This design was run with modified .lib files in place of the original ASAP7 PDK's. Gate delays, capacitances and power were changed (see the excerpt below), so these are not the results of the original ASAP7. The PDK's .lef, .gds and wire RC files are unchanged.

**src/rtl/mem_arbiter.sv**
```systemverilog
// mem_arbiter: shares one single-ported memory between the instruction-fetch
// requester and the data requester, serialising transactions onto a req/ready
// bus. A watchdog aborts any transaction the memory never completes.
// Optional feature: define MEM_ARB_ROUND_ROBIN_EN for round-robin arbitration
// between simultaneous requests (default is fixed priority, data over fetch).
module mem_arbiter #(
  parameter int ADDR_W  = 32,
  parameter int DATA_W  = 32,
  parameter int TIMEOUT = 255
) (
  input  logic              clk,
  input  logic              reset,
  // instruction fetch requester
  input  logic              if_req,
  input  logic [ADDR_W-1:0] if_addr,
  output logic [DATA_W-1:0] if_rdata,
  output logic              if_valid,
  // data requester
  input  logic              d_req,
  input  logic              d_we,
  input  logic [3:0]        d_wstrb,
  input  logic [ADDR_W-1:0] d_addr,
  input  logic [DATA_W-1:0] d_wdata,
  output logic [DATA_W-1:0] d_rdata,
  output logic              d_valid,
  // downstream memory bus
  output logic              m_req,
  output logic              m_we,
  output logic [3:0]        m_wstrb,
  output logic [ADDR_W-1:0] m_addr,
  output logic [DATA_W-1:0] m_wdata,
  input  logic              m_ready,
  input  logic [DATA_W-1:0] m_rdata,
  output logic              err
);

  typedef enum logic [1:0] {IDLE, BUSY_IF, BUSY_D, RESP} state_t;

  // one memory command, registered at grant time and held until completion
  typedef struct packed {
    logic              we;
    logic [3:0]        wstrb;
    logic [ADDR_W-1:0] addr;
    logic [DATA_W-1:0] wdata;
  } mreq_t;

  localparam int             CW      = 16;
  localparam logic [CW-1:0]  TO_LAST = CW'(TIMEOUT - 1);
  localparam logic [CW-1:0]  TO_MAX  = CW'(TIMEOUT);

  state_t         state;
  mreq_t          m_q;
  mreq_t          f_pkt;
  mreq_t          d_pkt;
  logic [CW-1:0]  cnt;
  logic           grant_d;

  assign m_we    = m_q.we;
  assign m_wstrb = m_q.wstrb;
  assign m_addr  = m_q.addr;
  assign m_wdata = m_q.wdata;

  // candidate commands for each requester; fetches never write
  always_comb begin
    f_pkt       = '0;
    f_pkt.addr  = if_addr;
    d_pkt       = '0;
    d_pkt.we    = d_we;
    d_pkt.wstrb = d_we ? d_wstrb : 4'b0;
    d_pkt.addr  = d_addr;
    d_pkt.wdata = d_wdata;
  end

`ifdef MEM_ARB_ROUND_ROBIN_EN
  logic last_d;

  // remember who was granted last; aborted grants count as served
  always_ff @(posedge clk or negedge reset) begin
    if (!reset)
      last_d <= 1'b0;
    else if (state == IDLE && (if_req || d_req))
      last_d <= grant_d;
  end

  // on a tie the requester not served last wins; a lone requester always wins
  assign grant_d = d_req && (!if_req || !last_d);
`else
  // fixed priority: data beats fetch
  assign grant_d = d_req;
`endif

  // main FSM: grant in IDLE, hold the bus in BUSY_x, one-cycle response in RESP
  always_ff @(posedge clk or negedge reset) begin
    if (!reset) begin
      state    <= IDLE;
      m_q      <= '0;
      m_req    <= 1'b0;
      cnt      <= '0;
      if_rdata <= '0;
      if_valid <= 1'b0;
      d_rdata  <= '0;
      d_valid  <= 1'b0;
      err      <= 1'b0;
    end else begin
      case (state)
        IDLE: begin
          if (if_req || d_req) begin
            m_req <= 1'b1;
            cnt   <= '0;
            if (grant_d) begin
              state <= BUSY_D;
              m_q   <= d_pkt;
            end else begin
              state <= BUSY_IF;
              m_q   <= f_pkt;
            end
          end
        end

        BUSY_IF, BUSY_D: begin
          if (m_req) begin
            // m_ready only matters while the request is on the bus
            if (m_ready) begin
              m_req <= 1'b0;
              state <= RESP;
              if (state == BUSY_IF) begin
                if_valid <= 1'b1;
                if_rdata <= m_rdata;
              end else begin
                d_valid <= 1'b1;
                if (!m_q.we)
                  d_rdata <= m_rdata;
              end
            end else if (cnt == TO_LAST) begin
              // watchdog expired: withdraw the request, report next cycle
              m_req <= 1'b0;
              cnt   <= TO_MAX;
            end else begin
              cnt <= cnt + 16'd1;
            end
          end else begin
            // request already withdrawn by the watchdog: abort with zero data
            err   <= 1'b1;
            state <= RESP;
            if (state == BUSY_IF) begin
              if_valid <= 1'b1;
              if_rdata <= '0;
            end else begin
              d_valid <= 1'b1;
              d_rdata <= '0;
            end
          end
        end

        RESP: begin
          // requesters drop their req here, so nothing is sampled this cycle
          if_valid <= 1'b0;
          d_valid  <= 1'b0;
          err      <= 1'b0;
          state    <= IDLE;
        end

        default: state <= IDLE;
      endcase
    end
  end

endmodule

```
**config.mk**
```make
export PLATFORM = asap7
export DESIGN_NAME = mem_arbiter
export DESIGN_NICKNAME = d
export VERILOG_FILES = /design/src/rtl/mem_arbiter.sv
export SDC_FILE = /design/constraint.sdc
export NUM_CORES = 1
export LEC_CHECK = 0
export ABC_CLOCK_PERIOD_IN_PS = 720
export BUFFER_PORTS_ARGS = -buffer_cell BUFx2_ASAP7_75t_R
export CAP_MARGIN = 20
export CORE_AREA = 2 2 16.1 16.3
export CORNER = WC
export DETAILED_ROUTE_END_ITERATION = 7
export DIE_AREA = 0 0 18.1 18.3
export HOLD_SLACK_MARGIN = 5.0
export PLACE_DENSITY = 0.87
export SKIP_CTS_REPAIR_TIMING = 1
export SYNTH_ARGS = -nofsm -noshare
export SYNTH_HDL_FRONTEND = slang
export SYNTH_SLANG_ARGS = --single-unit
export WC_NLDM_LIB_FILES = /design/modified/asap7sc7p5t_AO_RVT_SS_nldm_211120.lib /design/modified/asap7sc7p5t_INVBUF_RVT_SS_nldm_220122.lib /design/modified/asap7sc7p5t_OA_RVT_SS_nldm_211120.lib /design/modified/asap7sc7p5t_SIMPLE_RVT_SS_nldm_211120.lib /design/modified/asap7sc7p5t_SEQ_RVT_SS_nldm_220123.lib
```
**constraint.sdc**
```tcl
# times in ps, capacitances in fF
create_clock -name clk -period 720 [get_ports clk]
set_clock_uncertainty 20 [all_clocks]
set_input_delay 144 -clock clk [delete_from_list [all_inputs] [get_ports clk]]
set_output_delay 144 -clock clk [all_outputs]
set_load 1 [all_outputs]
```
**asap7_excerpts/config.mk**
```make
# From asap7/config.mk (excerpt)
# The design's config.mk overrides what is set with ?=.
export DONT_USE_CELLS          = *x1p*_ASAP7* *xp*_ASAP7*
export DONT_USE_CELLS          += SDF* ICG*
export IO_PLACER_H             ?= M4
export IO_PLACER_V             ?= M5
export MIN_ROUTING_LAYER       ?= M2
export MIN_CLK_ROUTING_LAYER   ?= M4
export MAX_ROUTING_LAYER       ?= M7
```
**asap7_excerpts/tech.lef**
```lef
# From asap7/lef/asap7_tech_1x_201209.lef (excerpt)
LAYER M1
  TYPE ROUTING ;
  DIRECTION VERTICAL ;
  PITCH 0.036 ;
  WIDTH 0.018 ;
END M1
LAYER M2
  TYPE ROUTING ;
  DIRECTION HORIZONTAL ;
  WIDTH 0.018 ;
  PITCH 0.045 0.036 ;
END M2
LAYER M3
  TYPE ROUTING ;
  DIRECTION VERTICAL ;
  PITCH 0.036 ;
  WIDTH 0.018 ;
END M3
LAYER M4
  TYPE ROUTING ;
  DIRECTION HORIZONTAL ;
  PITCH 0.048 ;
  WIDTH 0.024 ;
END M4
LAYER M5
  TYPE ROUTING ;
  DIRECTION VERTICAL ;
  PITCH 0.048 ;
  WIDTH 0.024 ;
END M5
LAYER M6
  TYPE ROUTING ;
  DIRECTION HORIZONTAL ;
  PITCH 0.064 ;
  WIDTH 0.032 ;
END M6
LAYER M7
  TYPE ROUTING ;
  DIRECTION VERTICAL ;
  PITCH 0.064 ;
  WIDTH 0.032 ;
  TYPE ROUTING ;
  DIRECTION VERTICAL ;
END M7
# From asap7/lef/asap7sc7p5t_28_R_1x_220121a.lef (excerpt)
SITE asap7sc7p5t
  CLASS CORE ;
  SIZE 0.054 BY 0.270 ;
END asap7sc7p5t
```
**asap7_excerpts/setRC.tcl**
```tcl
# From asap7/setRC.tcl (excerpt)
# Resistance in kohm and capacitance in fF, per um of wire. Final timing uses extracted values instead.
set_layer_rc -layer M2 -resistance 4.62311E-02 -capacitance 1.84542E-01
set_layer_rc -layer M3 -resistance 3.63251E-02 -capacitance 1.53955E-01
set_layer_rc -layer M4 -resistance 2.03083E-02 -capacitance 1.89434E-01
set_layer_rc -layer M5 -resistance 1.93005E-02 -capacitance 1.71593E-01
set_layer_rc -layer M6 -resistance 1.18619E-02 -capacitance 1.76146E-01
set_layer_rc -layer M7 -resistance 1.25311E-02 -capacitance 1.47030E-01
set_wire_rc -signal -resistance 3.23151E-02 -capacitance 1.73323E-01
set_wire_rc -clock -resistance 5.13971E-02 -capacitance 1.44549E-01
```
**asap7_excerpts/modified/cells.lib**
```liberty
/* modified .lib (not the original values) */
/* Excerpt of the modified library that the flow read. Cells: for some kinds of gate, the type with
   the most instances after synthesis of the first run. It also covers part of the worst setup path
   after synthesis of the first run. Delay tables are given for some arcs of that path, cut to the
   rows and columns near its slews and loads. Of an arc's conditions, only those that set its delay
   on the path are kept. Further tables are examples, with their first few index points only. Units
   and nominal conditions, the same in each file, are given once. Other cells, attributes and tables
   are omitted. */
/* /design/modified/asap7sc7p5t_AO_RVT_SS_nldm_211120.lib (modified) */
library (asap7sc7p5t_AO_RVT_SS_nldm_211120) {
  delay_model : table_lookup;
  capacitive_load_unit (1,ff);
  leakage_power_unit : "1pW";
  time_unit : "1ps";
  voltage_unit : "1V";
  input_threshold_pct_fall : 50;
  input_threshold_pct_rise : 50;
  nom_voltage : 0.63;
  output_threshold_pct_fall : 50;
  output_threshold_pct_rise : 50;
  slew_lower_threshold_pct_fall : 10;
  slew_lower_threshold_pct_rise : 10;
  slew_upper_threshold_pct_fall : 90;
  slew_upper_threshold_pct_rise : 90;
  lu_table_template (delay_template_7x7_x1) {
    variable_1 : input_net_transition;
    variable_2 : total_output_net_capacitance;
  }
  cell (AO21x1_ASAP7_75t_R) {
    area : 0.08748;
    leakage_power () {
      value : 1132.85;
    }
    pin (Y) {
      direction : output;
      function : "(A1 * A2) + (B)";
    }
    pin (A1) {
      direction : input;
      capacitance : 0.42704;
      rise_capacitance : 0.42704;
      fall_capacitance : 0.42086;
    }
    pin (A2) {
      direction : input;
      capacitance : 0.438449;
      rise_capacitance : 0.438252;
      fall_capacitance : 0.438449;
    }
    pin (B) {
      direction : input;
      capacitance : 0.439187;
      rise_capacitance : 0.436033;
      fall_capacitance : 0.439187;
    }
  }
  cell (AOI21x1_ASAP7_75t_R) {
    area : 0.11664;
    pin (Y) {
      direction : output;
      function : "(!A1 * !B) + (!A2 * !B)";
      timing () {
        related_pin : "B";
        timing_sense : negative_unate;
        timing_type : combinational;
        when : "(A1 * !A2)";
        cell_rise (delay_template_7x7_x1) {
          index_1 ("20, 40");
          index_2 ("1.44, 2.88, 5.76, 11.52");
          values ( \
            "29.27, 40.5427, 62.7942, 106.811", \
            "36.7321, 48.1412, 70.549, 114.761" \
          );
        }
      }
    }
    pin (A1) {
      direction : input;
      capacitance : 0.854443;
      rise_capacitance : 0.847272;
      fall_capacitance : 0.854443;
    }
    pin (A2) {
      direction : input;
      capacitance : 0.734842;
      rise_capacitance : 0.734842;
      fall_capacitance : 0.732975;
    }
    pin (B) {
      direction : input;
      capacitance : 0.88507;
      rise_capacitance : 0.88507;
      fall_capacitance : 0.883319;
    }
  }
}
/* /design/modified/asap7sc7p5t_INVBUF_RVT_SS_nldm_220122.lib (modified) */
library (asap7sc7p5t_INVBUF_RVT_SS_nldm_211120) {
  lu_table_template (delay_template_7x7_x1) {
    variable_1 : input_net_transition;
    variable_2 : total_output_net_capacitance;
  }
  power_lut_template (power_template_7x7_x1) {
    variable_1 : input_transition_time;
    variable_2 : total_output_net_capacitance;
  }
  cell (BUFx2_ASAP7_75t_R) {
    area : 0.0729;
    leakage_power () {
      value : 1527.58;
    }
    pin (Y) {
      direction : output;
      function : "A";
      timing () {
        related_pin : "A";
        timing_sense : positive_unate;
        timing_type : combinational;
        cell_rise (delay_template_7x7_x1) {
          index_1 ("20, 40");
          index_2 ("1.44, 2.88");
          values ( \
            "19.732, 23.2125", \
            "24.2233, 27.7173" \
          );
        }
      }
      internal_power () {
        related_pin : "A";
        rise_power (power_template_7x7_x1) {
          index_1 ("5, 10, 20");
          index_2 ("1.44, 2.88");
          values ( \
            "0.173906, 0.181827", \
            "0.171502, 0.179158", \
            "0.166213, 0.1727" \
          );
        }
      }
    }
    pin (A) {
      direction : input;
      capacitance : 0.471045;
      rise_capacitance : 0.471045;
      fall_capacitance : 0.470929;
    }
  }
  cell (INVx1_ASAP7_75t_R) {
    area : 0.04374;
    leakage_power () {
      value : 601.084;
    }
    pin (Y) {
      direction : output;
      function : "!A";
      timing () {
        related_pin : "A";
        timing_sense : negative_unate;
        timing_type : combinational;
        cell_rise (delay_template_7x7_x1) {
          index_1 ("5, 10, 20");
          index_2 ("0.72, 1.44, 2.88");
          values ( \
            "6.55778, 9.65138, 15.7599", \
            "7.72563, 10.8406, 16.9561", \
            "10.0386, 13.219, 19.3483" \
          );
        }
      }
      internal_power () {
        related_pin : "A";
        rise_power (power_template_7x7_x1) {
          index_1 ("5, 10, 20");
          index_2 ("0.72, 1.44, 2.88");
          values ( \
            "0.10259, 0.104174, 0.105299", \
            "0.0996572, 0.101915, 0.103242", \
            "0.0962969, 0.0978576, 0.0995207" \
          );
        }
      }
    }
    pin (A) {
      direction : input;
      capacitance : 0.497739;
      rise_capacitance : 0.497739;
      fall_capacitance : 0.497176;
    }
  }
}
/* /design/modified/asap7sc7p5t_OA_RVT_SS_nldm_211120.lib (modified) */
library (asap7sc7p5t_OA_RVT_SS_nldm_211120) {
  lu_table_template (delay_template_7x7_x1) {
    variable_1 : input_net_transition;
    variable_2 : total_output_net_capacitance;
  }
  cell (OA211x2_ASAP7_75t_R) {
    area : 0.11664;
    leakage_power () {
      value : 2334.51;
    }
    pin (Y) {
      direction : output;
      function : "(A1 * B * C) + (A2 * B * C)";
      timing () {
        related_pin : "A1";
        timing_sense : positive_unate;
        timing_type : combinational;
        cell_fall (delay_template_7x7_x1) {
          index_1 ("5, 10, 20");
          index_2 ("2.88, 5.76");
          values ( \
            "54.2955, 63.9015", \
            "55.5085, 65.1159", \
            "57.7405, 67.282" \
          );
        }
      }
    }
    pin (A1) {
      direction : input;
      capacitance : 0.515871;
      rise_capacitance : 0.513062;
      fall_capacitance : 0.515871;
    }
    pin (A2) {
      direction : input;
      capacitance : 0.548799;
      rise_capacitance : 0.548799;
      fall_capacitance : 0.548286;
    }
    pin (B) {
      direction : input;
      capacitance : 0.416034;
      rise_capacitance : 0.416034;
      fall_capacitance : 0.410326;
    }
    pin (C) {
      direction : input;
      capacitance : 0.427678;
      rise_capacitance : 0.427678;
      fall_capacitance : 0.419827;
    }
  }
}
/* /design/modified/asap7sc7p5t_SIMPLE_RVT_SS_nldm_211120.lib (modified) */
library (asap7sc7p5t_SIMPLE_RVT_SS_nldm_211120) {
  lu_table_template (delay_template_7x7_x1) {
    variable_1 : input_net_transition;
    variable_2 : total_output_net_capacitance;
  }
  cell (AND2x2_ASAP7_75t_R) {
    area : 0.08748;
    leakage_power () {
      value : 1648.68;
    }
    pin (Y) {
      direction : output;
      function : "(A * B)";
    }
    pin (A) {
      direction : input;
      capacitance : 0.349047;
      rise_capacitance : 0.349047;
      fall_capacitance : 0.34098;
    }
    pin (B) {
      direction : input;
      capacitance : 0.382503;
      rise_capacitance : 0.382113;
      fall_capacitance : 0.382503;
    }
  }
  cell (AND3x1_ASAP7_75t_R) {
    area : 0.08748;
    pin (Y) {
      direction : output;
      function : "(A * B * C)";
      timing () {
        related_pin : "B";
        timing_sense : positive_unate;
        timing_type : combinational;
        cell_rise (delay_template_7x7_x1) {
          index_1 ("5, 10, 20, 40");
          index_2 ("0.72, 1.44");
          values ( \
            "42.0711, 49.455", \
            "43.6681, 51.0382", \
            "46.7018, 54.0451", \
            "52.599, 59.9025" \
          );
        }
      }
    }
    pin (A) {
      direction : input;
      capacitance : 0.427961;
      rise_capacitance : 0.426696;
      fall_capacitance : 0.427961;
    }
    pin (B) {
      direction : input;
      capacitance : 0.398684;
      rise_capacitance : 0.398684;
      fall_capacitance : 0.391548;
    }
    pin (C) {
      direction : input;
      capacitance : 0.398068;
      rise_capacitance : 0.398068;
      fall_capacitance : 0.389552;
    }
  }
  cell (NAND2x1_ASAP7_75t_R) {
    area : 0.08748;
    leakage_power () {
      value : 642.537;
    }
    pin (Y) {
      direction : output;
      function : "(!A) + (!B)";
      timing () {
        related_pin : "A";
        timing_sense : negative_unate;
        timing_type : combinational;
        cell_rise (delay_template_7x7_x1) {
          index_1 ("5, 10");
          index_2 ("0.72, 1.44");
          values ( \
            "11.6241, 15.3099", \
            "12.9009, 16.6184" \
          );
        }
      }
    }
    pin (A) {
      direction : input;
      capacitance : 0.776915;
      rise_capacitance : 0.776915;
      fall_capacitance : 0.749633;
    }
    pin (B) {
      direction : input;
      capacitance : 0.776533;
      rise_capacitance : 0.776456;
      fall_capacitance : 0.776533;
    }
  }
  cell (NOR2x1_ASAP7_75t_R) {
    area : 0.08748;
    leakage_power () {
      value : 1406.63;
    }
    pin (Y) {
      direction : output;
      function : "(!A * !B)";
      timing () {
        related_pin : "A";
        timing_sense : negative_unate;
        timing_type : combinational;
        cell_rise (delay_template_7x7_x1) {
          index_1 ("5, 10, 20");
          index_2 ("0.72, 1.44");
          values ( \
            "10.1796, 13.5742", \
            "11.3711, 14.7908", \
            "13.4336, 16.8789" \
          );
        }
      }
    }
    pin (A) {
      direction : input;
      capacitance : 0.949607;
      rise_capacitance : 0.922223;
      fall_capacitance : 0.949607;
    }
    pin (B) {
      direction : input;
      capacitance : 0.965211;
      rise_capacitance : 0.965211;
      fall_capacitance : 0.96347;
    }
  }
  cell (OR3x1_ASAP7_75t_R) {
    area : 0.08748;
    leakage_power () {
      value : 1129.64;
    }
    pin (Y) {
      direction : output;
      function : "(A) + (B) + (C)";
      timing () {
        related_pin : "B";
        timing_sense : positive_unate;
        timing_type : combinational;
        cell_rise (delay_template_7x7_x1) {
          index_1 ("40, 80, 160");
          index_2 ("0.72, 1.44, 2.88");
          values ( \
            "25.4942, 29.5875, 37.3188", \
            "31.9743, 36.0738, 43.8607", \
            "40.7369, 44.9777, 52.7877" \
          );
        }
      }
    }
    pin (A) {
      direction : input;
      capacitance : 0.637048;
      rise_capacitance : 0.637048;
      fall_capacitance : 0.636189;
    }
    pin (B) {
      direction : input;
      capacitance : 0.592647;
      rise_capacitance : 0.584998;
      fall_capacitance : 0.592647;
    }
    pin (C) {
      direction : input;
      capacitance : 0.593252;
      rise_capacitance : 0.582888;
      fall_capacitance : 0.593252;
    }
  }
  cell (TIEHIx1_ASAP7_75t_R) {
    area : 0.04374;
    leakage_power () {
      value : 0.959242;
    }
    pin (H) {
      direction : output;
      function : "1";
    }
  }
  cell (XNOR2x2_ASAP7_75t_R) {
    area : 0.16038;
    leakage_power () {
      value : 3247.16;
    }
    pin (Y) {
      direction : output;
      function : "(A * B) + (!A * !B)";
      timing () {
        related_pin : "A";
        timing_sense : positive_unate;
        timing_type : combinational;
        when : "B";
        cell_rise (delay_template_7x7_x1) {
          index_1 ("5, 10, 20");
          index_2 ("1.44, 2.88");
          values ( \
            "26.103, 30.9203", \
            "27.1863, 32.0053", \
            "29.3214, 34.1315" \
          );
        }
      }
    }
    pin (A) {
      direction : input;
      capacitance : 0.739797;
      rise_capacitance : 0.739129;
      fall_capacitance : 0.739797;
    }
    pin (B) {
      direction : input;
      capacitance : 0.704209;
      rise_capacitance : 0.704209;
      fall_capacitance : 0.634391;
    }
  }
}
/* /design/modified/asap7sc7p5t_SEQ_RVT_SS_nldm_220123.lib (modified) */
library (asap7sc7p5t_SEQ_RVT_SS_nldm_220123) {
  lu_table_template (delay_template_7x7) {
    variable_1 : input_net_transition;
    variable_2 : total_output_net_capacitance;
  }
  power_lut_template (passive_power_template_7x1) {
    variable_1 : input_transition_time;
  }
  cell (DFFASRHQNx1_ASAP7_75t_R) {
    area : 0.37908;
    leakage_power () {
      value : 3924.3;
    }
    pin (QN) {
      direction : output;
      function : "IQN";
      timing () {
        related_pin : "CLK";
        timing_sense : non_unate;
        timing_type : rising_edge;
        cell_rise (delay_template_7x7) {
          index_1 ("5, 10, 20");
          index_2 ("0.72, 1.44, 2.88");
          values ( \
            "74.657, 82.7065, 96.0542", \
            "76.4806, 84.5446, 97.8884", \
            "80.1617, 88.2335, 101.579" \
          );
        }
      }
    }
    pin (CLK) {
      direction : input;
      capacitance : 0.368885;
      rise_capacitance : 0.368885;
      fall_capacitance : 0.368387;
      internal_power () {
        when : "(!D * !RESETN * !SETN * !QN)";
        rise_power (passive_power_template_7x1) {
          index_1 ("5, 10");
          values ( \
            "0.176182, 0.174878" \
          );
        }
      }
    }
    pin (D) {
      direction : input;
      capacitance : 0.448639;
      rise_capacitance : 0.448639;
      fall_capacitance : 0.443439;
    }
    pin (RESETN) {
      direction : input;
      capacitance : 0.598421;
      rise_capacitance : 0.598421;
      fall_capacitance : 0.595906;
    }
    pin (SETN) {
      direction : input;
      capacitance : 0.872448;
      rise_capacitance : 0.872448;
      fall_capacitance : 0.872015;
    }
    ff (IQN,IQNN) {
      clear : "!SETN";
      clocked_on : "CLK";
      next_state : "!D";
      preset : "!RESETN";
    }
  }
}
```
(results with the modified .lib)
Use of the excerpt's cells after synthesis of the first run
Cells by type
  INVx1: count 177, area 7.742 um^2
  DFFASRHQNx1: count 155, area 58.757 um^2
  BUFx2: count 87, area 6.342 um^2
  NOR2x1: count 71, area 6.211 um^2
  AO21x1: count 70, area 6.124 um^2
  OA211x2: count 38, area 4.432 um^2
  NAND2x1: count 38, area 3.324 um^2
  AOI21x1: count 37, area 4.316 um^2
  AND2x2: count 36, area 3.149 um^2
  AND3x1: count 11, area 0.962 um^2
  OR3x1: count 8, area 0.700 um^2
  XNOR2x2: count 2, area 0.321 um^2
  TIEHIx1: count 1, area 0.044 um^2
  types not in the excerpt (15): count 75, area 8.675 um^2
  all cells: count 806, area 111.100 um^2

Slew, load and delay along the worst setup path after synthesis of the first run
Ideal clock, no wire load.
Launch
  kind: in2reg
  input arrival: 144.0 ps
Arc by arc
  OA211x2: timing arc A1 to Y, edge in and out fall to fall, input slew 0.0 ps, fanout 8, load 3.97 fF, cell delay 56.7 ps, arrival at the output 200.7 ps
  AOI21x1: timing arc B to Y, edge in and out fall to rise, input slew 36.8 ps, fanout 5, load 4.06 fF, cell delay 56.1 ps, arrival at the output 256.8 ps
  OR3x1: timing arc B to Y, edge in and out rise to rise, input slew 84.7 ps, fanout 2, load 1.13 fF, cell delay 34.8 ps, arrival at the output 291.6 ps
  AND3x1: timing arc B to Y, edge in and out rise to rise, input slew 18.7 ps, fanout 1, load 0.47 fF, cell delay 43.8 ps, arrival at the output 335.4 ps
  BUFx2: timing arc A to Y, edge in and out rise to rise, input slew 21.2 ps, fanout 1, load 0.45 fF, cell delay 17.6 ps, arrival at the output 353.0 ps
At the end point
  arrival time: 353.0 ps
  data required time: 668.3 ps
  slack: 315.2 ps

(results with the modified .lib)
==> metrics.txt, run 1 <==
largest net degree at the start of global routing=100; Mapped Cells=806; Pleak=between 1 and 1.5 uW; CTS buffer count=17; hold crit path type=input pin to async pin; Iter 0 DRT Violations=around 190; arrival time worst endpoint=between 500 and 600 ps; run status=complete, no violations; Placement Cell Area=135 um^2; I/O pin total=between 200 and 300; core area=between 150 and 200 um^2; area share of the largest cell type after synthesis=a little over half; # rows=52; setup TNS=0 ps; area leader, netlist=DFFASRHQNx1; Peak Freq=between 1500 and 2000 MHz; Port Buffers=around 270; RSZ-0062 raised after global routing=no; Setup crit start kind=flop; diode count=0; Placed Cells=1254; Avg Cell Area, Syn=roughly 0.14 um^2; M4 WL post-DR=between 500 and 600 um; ys flop type=DFFASRHQNx1; Die Span X=approximately 18 um; P_int=~620 uW; worst reg2reg path depth=5; Die ar.=331 um^2; Final ANT Viol Nets=0; switching pwr=roughly 320 uW; post-route cell area=between 100 and 150 um^2; first drt pass iteration count=6; wire length on M3=1090 um; CTS Root Cell=BUFx4; Skew-Pair Late Insertion Delay=76 ps; post-synth cell types=28; vias=between 8000 and 9000; CTS H-tree lvls=4; Clk pwr share=between 20% and 30%; Max-Cap Viols=0; clock-pin slew on the worst setup and hold paths=between 10 and 15 ps; GRT Total Usage=about a tenth; final std cells w/o fill=about 1300; Post-synth top cells=INVx1, DFFASRHQNx1, BUFx2; first-pass GRT wire length=slightly above 4000 um; FF-to-FF End=cnt[2]$_DFFE_PN0P_; DRC=0; WS Path Type=flop to flop; FF-to-FF Start=state[0]$_DFFE_PN0P_; Pwr Density=a little under 7000 nW/um^2; Worst EP required=around 740 ps; hold violation total from the final report=0; vias in the first global route=between 7000 and 8000; DP Wirelength=between 2000 and 2500 um; WL/cell=~2.1 um; r2r setup slk=168 ps; wl on M2=866 um; GRT overflow=0; Area growth, synth to finish=25.8%; CTS sink count=between 150 and 200; Max transition margin=7.51%; number of synthesis warnings=1; Final Wtd Congestion=0.571; Cell Area, Synth=111 um^2; TritonCTS clock tree=built; Post-synth ARST share=100%; Switching Share=about a third; Layout Utilization=a little under three quarters; Setup-failing EPs final=0; Comb pwr share=46.5%; die height=18.3 um; nets=between 1000 and 1500; layout cell share with drive strength beyond 1=34.3%; starting density of the core=about 56%; Max Slew Vio Count=0; Vias/cell=~6.5; FF+latch count, synth=~160; count leader, synth=INVx1; period utilisation layout=between 70 and 80%; routed wire length=roughly 2700 um; CP Capture Type=flop; worst-margin pin slew=around 300 ps; Area contributors post-synth=DFFASRHQNx1, INVx1, BUFx2, NOR2x1, AO21x1; Clock Tree Buf Depth=2; sequential fraction of the synthesis area=between 50% and 60%; VDD IR-drop max=~2.5 mV; Seq pwr share=33.1%; worst-path maximum fanout=35; Final min period=between 500 and 600 ps
## layout by cell type, fill, tap and decap left out
| master | Yosys | final |
|---|---|---|
| AND2x2 | 36 | 36 |
| AND3x1 | 11 | 11 |
| AND4x1 | 1 | 1 |
| AO21x1 | 70 | 70 |
| AO21x2 | 1 | 1 |
| AO32x1 | 37 | 37 |
| AOI21x1 | 37 | 37 |
| BUFx10 | 0 | 19 |
| BUFx2 | 87 | 275 |
| BUFx3 | 1 | 6 |
| BUFx4 | 0 | 2 |
| BUFx6f | 1 | 2 |
| BUFx8 | 0 | 1 |
| DFFASRHQNx1 | 155 | 155 |
| INVx1 | 177 | 177 |
| INVx3 | 0 | 2 |
| INVx4 | 0 | 4 |
| INVx5 | 0 | 2 |
| NAND2x1 | 38 | 38 |
| NOR2x1 | 71 | 71 |
| OA211x2 | 38 | 38 |
| OA21x2 | 3 | 3 |
| OAI21x1 | 9 | 9 |
| OR2x2 | 1 | 1 |
| OR2x4 | 2 | 2 |
| OR3x1 | 8 | 8 |
| OR4x1 | 5 | 5 |
| OR4x2 | 6 | 6 |
| OR5x1 | 2 | 2 |
| OR5x2 | 1 | 1 |
| TIEHIx1 | 1 | 155 |
| XNOR2x2 | 2 | 2 |
| XOR2x2 | 2 | 2 |
## registers in the layout, summed over array words and instances (netlist names)
name / cells
d_rdata: 32
if_valid: 1
cnt: 16
m_addr: 32
m_we: 1
if_rdata: 32
m_req: 1
m_wstrb: 4
state: 2
err: 1
m_wdata: 32
d_valid: 1
## stage by stage
stage               hold slack [ps]  total power [uW]  setup WS [ps]
global route                   54.7               985            146
finish                         54.1               946            168
detailed placement             63.9               755            130
CTS                            64.1               951            169
global placement               63.8               749            133
floorplan                      60.7               632            315
## power groups by stage
| stage | combinational [uW] | sequential [uW] | clock, uW |
|---|---|---|---|
| after global placement | 437 | 312 | 0 |
| after global routing | 466 | 318 | 202 |
| after CTS | 443 | 313 | 195 |
| after detailed placement | 442 | 314 | 0 |
| after floorplan | 326 | 306 | 0 |
| final | 440 | 313 | 193 |
## worst max-delay path: stages, from the launching register on
cell and delay [ps]:
DFFASRHQNx1 87, BUFx3 31, OA211x2 110, AOI21x1 165, OR3x1 52, AND3x1 48
## kinds of logic (layout without fill, tap and decap cells)
family                 Yosys count  after routing  synth area share (%)
AO/OA/AOI/OAI                  195            195                  18.6
flip-flops                     155            155                  52.9
other                            1            155                0.0394
XOR/XNOR                         4              4                 0.577
AND/OR/NAND/NOR                182            182                  14.7
buffers and inverters          269            490                  13.2
## cell type report
cell class / count / area [um^2]
Clock buffer: 23 / 4.30
Clock inverter: 8 / 0.700
Fill cell: 999 / 57.4
Inverter: 177 / 7.74
Multi-Input combinational cell: 381 / 37.6
Sequential cell: 155 / 58.8
Tap cell: 104 / 3.03
Tie cell: 155 / 6.78
Timing Repair Buffer: 282 / 20.8
## worst max path at each step
| stage | from | end | slack (ps) | depth (start not counted) |
|---|---|---|---|---|
| after global routing | state[0]$_DFFE_PN0P_ | cnt[2]$_DFFE_PN0P_ | 146 | 5 |
| after floorplan | d_req | cnt[2]$_DFFE_PN0P_ | 315 | 5 |
| after detailed placement | d_req | cnt[2]$_DFFE_PN0P_ | 130 | 5 |
| after global placement | d_req | cnt[2]$_DFFE_PN0P_ | 133 | 5 |
| final | state[0]$_DFFE_PN0P_ | cnt[2]$_DFFE_PN0P_ | 168 | 5 |
| after CTS | state[0]$_DFFE_PN0P_ | cnt[2]$_DFFE_PN0P_ | 169 | 5 |
## per-layer routing
metal,global-route usage [%],part of all wire [%]
M2,20.1,32
M7,0,0
M3,15.5,41
M4,8.24,21
M5,4.21,6.2
M6,0,0
No activity file was read; power rests on OpenSTA's default activity.
==> inputs of run 2 (changes only) <==
ABC_CLOCK_PERIOD_IN_PS = 465   (was 720)
CORE_AREA = 2 2 17.4 17.6   (was 2 2 16.1 16.3)
DIE_AREA = 0 0 19.4 19.6   (was 0 0 18.1 18.3)
PLACE_DENSITY = 0.78   (was 0.87)
clock period = 465 ps   (was 720 ps; I/O delays follow)
(results with the modified .lib)
==> run 2 against run 1 <==
Net effect:
- count of clock-buffer cells in the layout down 2
- core utilization down 11 points
- design area grew 1.2%
- maximum frequency rose by 40%
- first-iteration DRC count increased by 14%
- largest cell class unchanged
- clock power increased by 52%
- worst hold slack worse by 41 ps
- critical path type unchanged
==> metrics.txt, run 2 (synthesis results as in run 1) <==
most frequent cells in the layout=BUFx2, INVx1, DFFASRHQNx1, TIEHIx1, NOR2x1; worst slack at placement=72.3 ps (-57.6 ps); post-route cell area=141 um^2 (+1.2%); nets=1318 (+0.84%); run status=complete, no violations; CTS buffer count=17 (unchanged); vias in the first global route=7579 (-0.30%); GRT Total Usage=8.39% (-1.1 points); wire length on M3=1100 um (+0.74%); DRC=0 (unchanged); CTS Root Cell=BUFx4; arrival time worst endpoint=413 ps (-157 ps); # rows=57 (+9.6%); first-pass GRT wire length=4140 um (+1.7%); final std cells w/o fill=1307 (+1.7%); RSZ-0062 raised after global routing=no; Skew-Pair Late Insertion Delay=73 ps (-3 ps); TritonCTS clock tree=built; Port Buffers=274 (unchanged); hold crit path type=input pin to async pin; fill cell count=1209 (+21%); Max-Cap Viols=0 (unchanged); first drt pass iteration count=4 (-2); period utilisation layout=84.9% (+8.2 points); VDD IR-drop max=3.50 mV (+39%); Setup-failing EPs final=0 (unchanged); die height=19.6 um (+7.1%); I/O pin total=275 (unchanged); area of the multi-input gates=37.6 um^2 (unchanged); starting density of the core=47.1% (-9.3 points); FF-to-FF End=cnt[6]$_DFFE_PN0P_; Placement Cell Area=136 um^2 (+1.1%); most common cell after layout, fill and taps aside=BUFx2; Die ar.=380 um^2 (+15%); Max transition margin=32.7% (+25 points); Final Wtd Congestion=0.560 (-1.9%); CP Capture Type=flop; CTS H-tree lvls=4 (unchanged); Iter 0 DRT Violations=217 (+14%); Area growth, synth to finish=27.3%; Pwr Density=10400 nW/um^2 (+54%); Vias/cell=6.28 (-3.0%); Clock Tree Buf Depth=2 (unchanged); routed wire length=2740 um (+2.4%); setup TNS=0 ps (unchanged); r2r setup slk=70 ps (-98 ps); Final ANT Viol Nets=0 (unchanged); hold violation total from the final report=0 (unchanged); layout cell share with drive strength beyond 1=35.0% (+0.66 points); Die Span X=19.4 um (+7.2%); core area=236 um^2 (+20%); Setup crit start kind=flop; largest net degree at the start of global routing=100 (unchanged); vias=8210 (-1.3%); Final min period=395 ps (-157 ps); diode count=0 (unchanged); Sequential Area=58.8 um^2 (unchanged); wl on M2=959 um (+11%); M4 WL post-DR=537 um (-2.4%); Peak Freq=2530 MHz (+40%); worst-path maximum fanout=7 (-80%); Worst EP required=483 ps (-255 ps); worst reg2reg path depth=5 (unchanged); DP Wirelength=2110 um (+4.2%); FF-to-FF Start=cnt[0]$_DFFE_PN0P_; final worst setup slack=70.4 ps (-97.9 ps); Placed Cells=1274 (+1.6%); CTS sink count=155 (unchanged); GRT overflow=0 (unchanged); Pleak=1.20 uW (+2.1%); WL/cell=2.09 um (+0.63%); WS Path Type=flop to flop; clock-pin slew on the worst setup and hold paths=14 ps (about the same); Max Slew Vio Count=0 (unchanged); worst-margin pin slew=215 ps (-80.5 ps)
==> run 2: changes by cell type in the layout (fill, tap and decap cells not counted), moves of 2 or more <==
cell    delta
BUFx3      +5
BUFx6f     +5
INVx4      -2
INVx5      +2
==> run 2: how the worst max path moves through the flow <==
stage,from,end,depth (start not counted)
floorplan,cnt[0]$_DFFE_PN0P_,cnt[8]$_DFFE_PN0P_,6
global placement,d_req,cnt[11]$_DFFE_PN0P_,6
detailed placement,d_req,cnt[11]$_DFFE_PN0P_,6
CTS,m_req$_DFFE_PN0P_,m_req,3
global route,m_req$_DFFE_PN0P_,m_req,3
finish,cnt[0]$_DFFE_PN0P_,cnt[6]$_DFFE_PN0P_,5
==> run 2: critical path, stage by stage, from the launching register on <==
cell and delay (ps):
DFFASRHQNx1 113, OR4x1 67, BUFx3 29, OR5x2 72
NAND2x1 13, AND3x1 45
==> run 2: where the power goes <==
group | total, uW | internal [uW] | leakage (uW) | switching [uW]
Combinational | 696 | 384 | 0.787 | 312
Sequential | 485 | 402 | 0.332 | 82.4
Clock | 294 | 182 | 0.0793 | 112
Total | 1480 | 968 | 1.20 | 506
==> run 2: final cells by class <==
cell class,instances,share of cell area (%)
repair buffers,293,15.6
well taps,114,2.35
tie cells,155,4.79
flip-flops and latches,155,41.5
clock buffers,21,2.77
inverters,177,5.47
multi-input cells,381,26.6
clock inverters,11,0.876
==> run 2: through the flow <==
stage	hold slack (ps)	util [%]	power, uW
3_3_place_gp	63.6	57.7	1180
4_1_cts	1.77	59.9	1490
6_report	12.6	59.9	1480
5_1_grt	9.84	59.9	1540
3_5_place_dp	64.1	57.7	1190
2_1_floorplan	45.0	-	978
==> run 2: per-layer routing <==
layer	vias up	GRT usage, %	share of wire, %
M1	3111	-	-
M2	4315	17.8	35
M3	658	13.9	40
M4	126	7.22	20
M5	0	3.05	5.2
M6	0	0	0
M7	-	0	0
==> inputs of run 3 (changes only) <==
ABC_CLOCK_PERIOD_IN_PS = 350   (was 465)
clock period = 350 ps   (was 465 ps; I/O delays follow)
(results with the modified .lib)
==> run 3 against run 2 <==
Net effect:
- highest routed layer unchanged
- worst hold slack lost 4.4 ps
- via count grew 7.4%
- the flow now finishes with violations (setup timing)
- count of clock-buffer cells in the layout shrank 2
- core utilization grew 3.5 points
- register-to-register slack lost 80 ps
- cell count grew 5.9%
- worst setup slack lost 80 ps
- non-clock buffer count grew 77
- sequential share of layout area shrank 2.3 points
- clock power grew 34%
==> metrics.txt, run 3 (synthesis results as in run 1) <==
Die ar.=380 um^2 (unchanged); run status=finished, violations left; most common cell after layout, fill and taps aside=BUFx2; M4 WL post-DR=527 um (-1.9%); Port Buffers=274 (unchanged); wire length on M3=1200 um (+9.0%); Critical Path Max Stage Delay=89 ps (-24 ps); Vias/cell=6.37 (+1.4%); Crit-path slowest cell=DFFASRHQNx1; failing checks=setup timing; WL/cell=2.06 um (-1.7%); Pleak=1.33 uW (+11%); period utilisation layout=103% (+18 points); Max Slew Vio Count=0 (unchanged); CTS Root Cell=BUFx4; Most common cell on crit path=BUFx3; switching pwr=699 uW (+38%); FF-to-FF Start=state[0]$_DFFE_PN0P_; Setup crit start kind=flop; critical path, cell by cell=BUFx3, BUFx3, AND2x4, OAI21x1, BUFx8, AO32x1; Peak Freq=2780 MHz (+9.7%); GRT Total Usage=8.52% (+0.13 points); first-pass GRT wire length=4200 um (+1.5%); Area growth, synth to finish=34.7%; routed wire length=2850 um (+4.1%); core area=236 um^2 (unchanged); WS Path Type=flop to flop; I/O pin total=275 (unchanged); Setup-failing EPs final=33 (+33); clock-pin slew on the worst setup and hold paths=15 ps (about the same); r2r setup slk=-10 ps (-80 ps); TritonCTS clock tree=built; RSZ-0062 raised after global routing=yes; Comb pwr share=50.0% (+2.8 points); most frequent cells in the layout=BUFx2, INVx1, DFFASRHQNx1, TIEHIx1, NOR2x1; Skew-Pair Late Insertion Delay=76 ps (+3 ps); nets=1395 (+5.8%); Switching Share=33.8% (-0.46 points); Layout Utilization=63.4% (+3.5 points); wl on M2=985 um (+2.7%); CTS buffer count=17 (unchanged); GRT overflow=0 (unchanged); hold crit path type=input pin to async pin; die height=19.6 um (unchanged); DP Wirelength=2200 um (+4.2%); worst-margin pin slew=95.3 ps (-120 ps); hold violation total from the final report=0 (unchanged); first drt pass iteration count=4 (unchanged); Seq pwr share=30.9% (-2.0 points); P_int=1370 uW (+41%); Final Wtd Congestion=0.570 (+1.8%); Final ANT Viol Nets=0 (unchanged); worst reg2reg path depth=6 (+1); DRC=0 (unchanged); diode count=0 (unchanged); largest net degree at the start of global routing=50 (-50%); worst slack at placement=-10.4 ps (-82.7 ps); FF-to-FF End=m_wdata[9]$_DFFE_PN0P_; Worst EP required=370 ps (-113 ps); layout cell share with drive strength beyond 1=39.0% (+4.0 points); # rows=57 (unchanged); vias=8816 (+7.4%); vias in the first global route=7738 (+2.1%); final worst setup slack=-9.60 ps (-80.0 ps); CTS sink count=155 (unchanged); Clock Tree Buf Depth=2 (unchanged); Pwr Density=13800 nW/um^2 (+32%); VDD IR-drop max=6.42 mV (+84%); crit path from=state[0]$_DFFE_PN0P_; Iter 0 DRT Violations=195 (-10%); CTS H-tree lvls=4 (unchanged); Max-Cap Viols=0 (unchanged); Die Span X=19.4 um (unchanged); worst-path maximum fanout=42 (+35); Max transition margin=70.2% (+38 points); Clk pwr share=19.1% (-0.8 points); starting density of the core=47.1% (unchanged); Final min period=360 ps (-35.0 ps); CP Capture Type=flop; arrival time worst endpoint=379 ps (-33 ps)
-- run 3: cell types whose count changed in the layout (fill, tap and decap cells not counted), moves of 3 or more --
cell	delta
BUFx3	+32
BUFx2	+29
BUFx6f	+8
BUFx12f	+3
INVx4	+3
INVx5	-3
-- run 3: layout make-up --
type | count | area [um^2]
Inverter | 177 | 7.77
Multi-Input combinational cell | 381 | 37.9
Clock inverter | 13 | 1.92
Sequential cell | 155 | 58.8
Tie cell | 155 | 6.78
Timing Repair Buffer | 370 | 29.5
Clock buffer | 19 | 3.75
Tap cell | 114 | 3.32
Fill cell | 1191 | 86.4
-- run 3: worst max-delay path by stage --
stage / endpoint / slack [ps] / cells past startpoint
CTS: m_req / -17 / 4
floorplan: cnt[8]$_DFFE_PN0P_ / -28 / 6
global placement: cnt[6]$_DFFE_PN0P_ / -6 / 5
finish: m_wdata[9]$_DFFE_PN0P_ / -10 / 6
global route: m_wdata[9]$_DFFE_PN0P_ / -21 / 6
detailed placement: cnt[6]$_DFFE_PN0P_ / -10 / 5
-- run 3: power groups by stage --
| stage | combinational, uW | sequential, uW | clock (uW) |
|---|---|---|---|
| global placement | 985 | 639 | 0 |
| floorplan | 671 | 630 | 0 |
| global route | 1090 | 649 | 411 |
| finish | 1030 | 639 | 394 |
| detailed placement | 994 | 642 | 0 |
| CTS | 997 | 639 | 398 |
-- run 3: metal layers --
| metal | vias to the layer above | GRT usage, % | share of wire [%] |
|---|---|---|---|
| M7 | - | 0 | 0 |
| M6 | 0 | 0 | 0 |
| M5 | 0 | 3.01 | 5.0 |
| M4 | 134 | 7.31 | 18 |
| M3 | 750 | 14.5 | 42 |
| M2 | 4667 | 17.8 | 35 |
| M1 | 3265 | - | - |
-- run 3: critical path, delay by kind of cell, from the launching register on --
family / cells / cell delay, ps
compound gates: 2 / 77
buf+inv: 3 / 84
flops: 1 / 89
simple gates: 1 / 40
-- run 3: through the flow --
stage	total power (uW)	instance area, um^2	hold slack (ps)	instances	setup TNS [ps]
CTS	2030	146	-17.9	1343	-51.7
global route	2150	150	5.28	1384	-645
detailed placement	1640	140	63.9	1311	-15.4
global placement	1620	140	63.4	1311	-9.66
finish	2070	150	8.19	1384	-138
floorplan	1300	118	22.0	960	-208
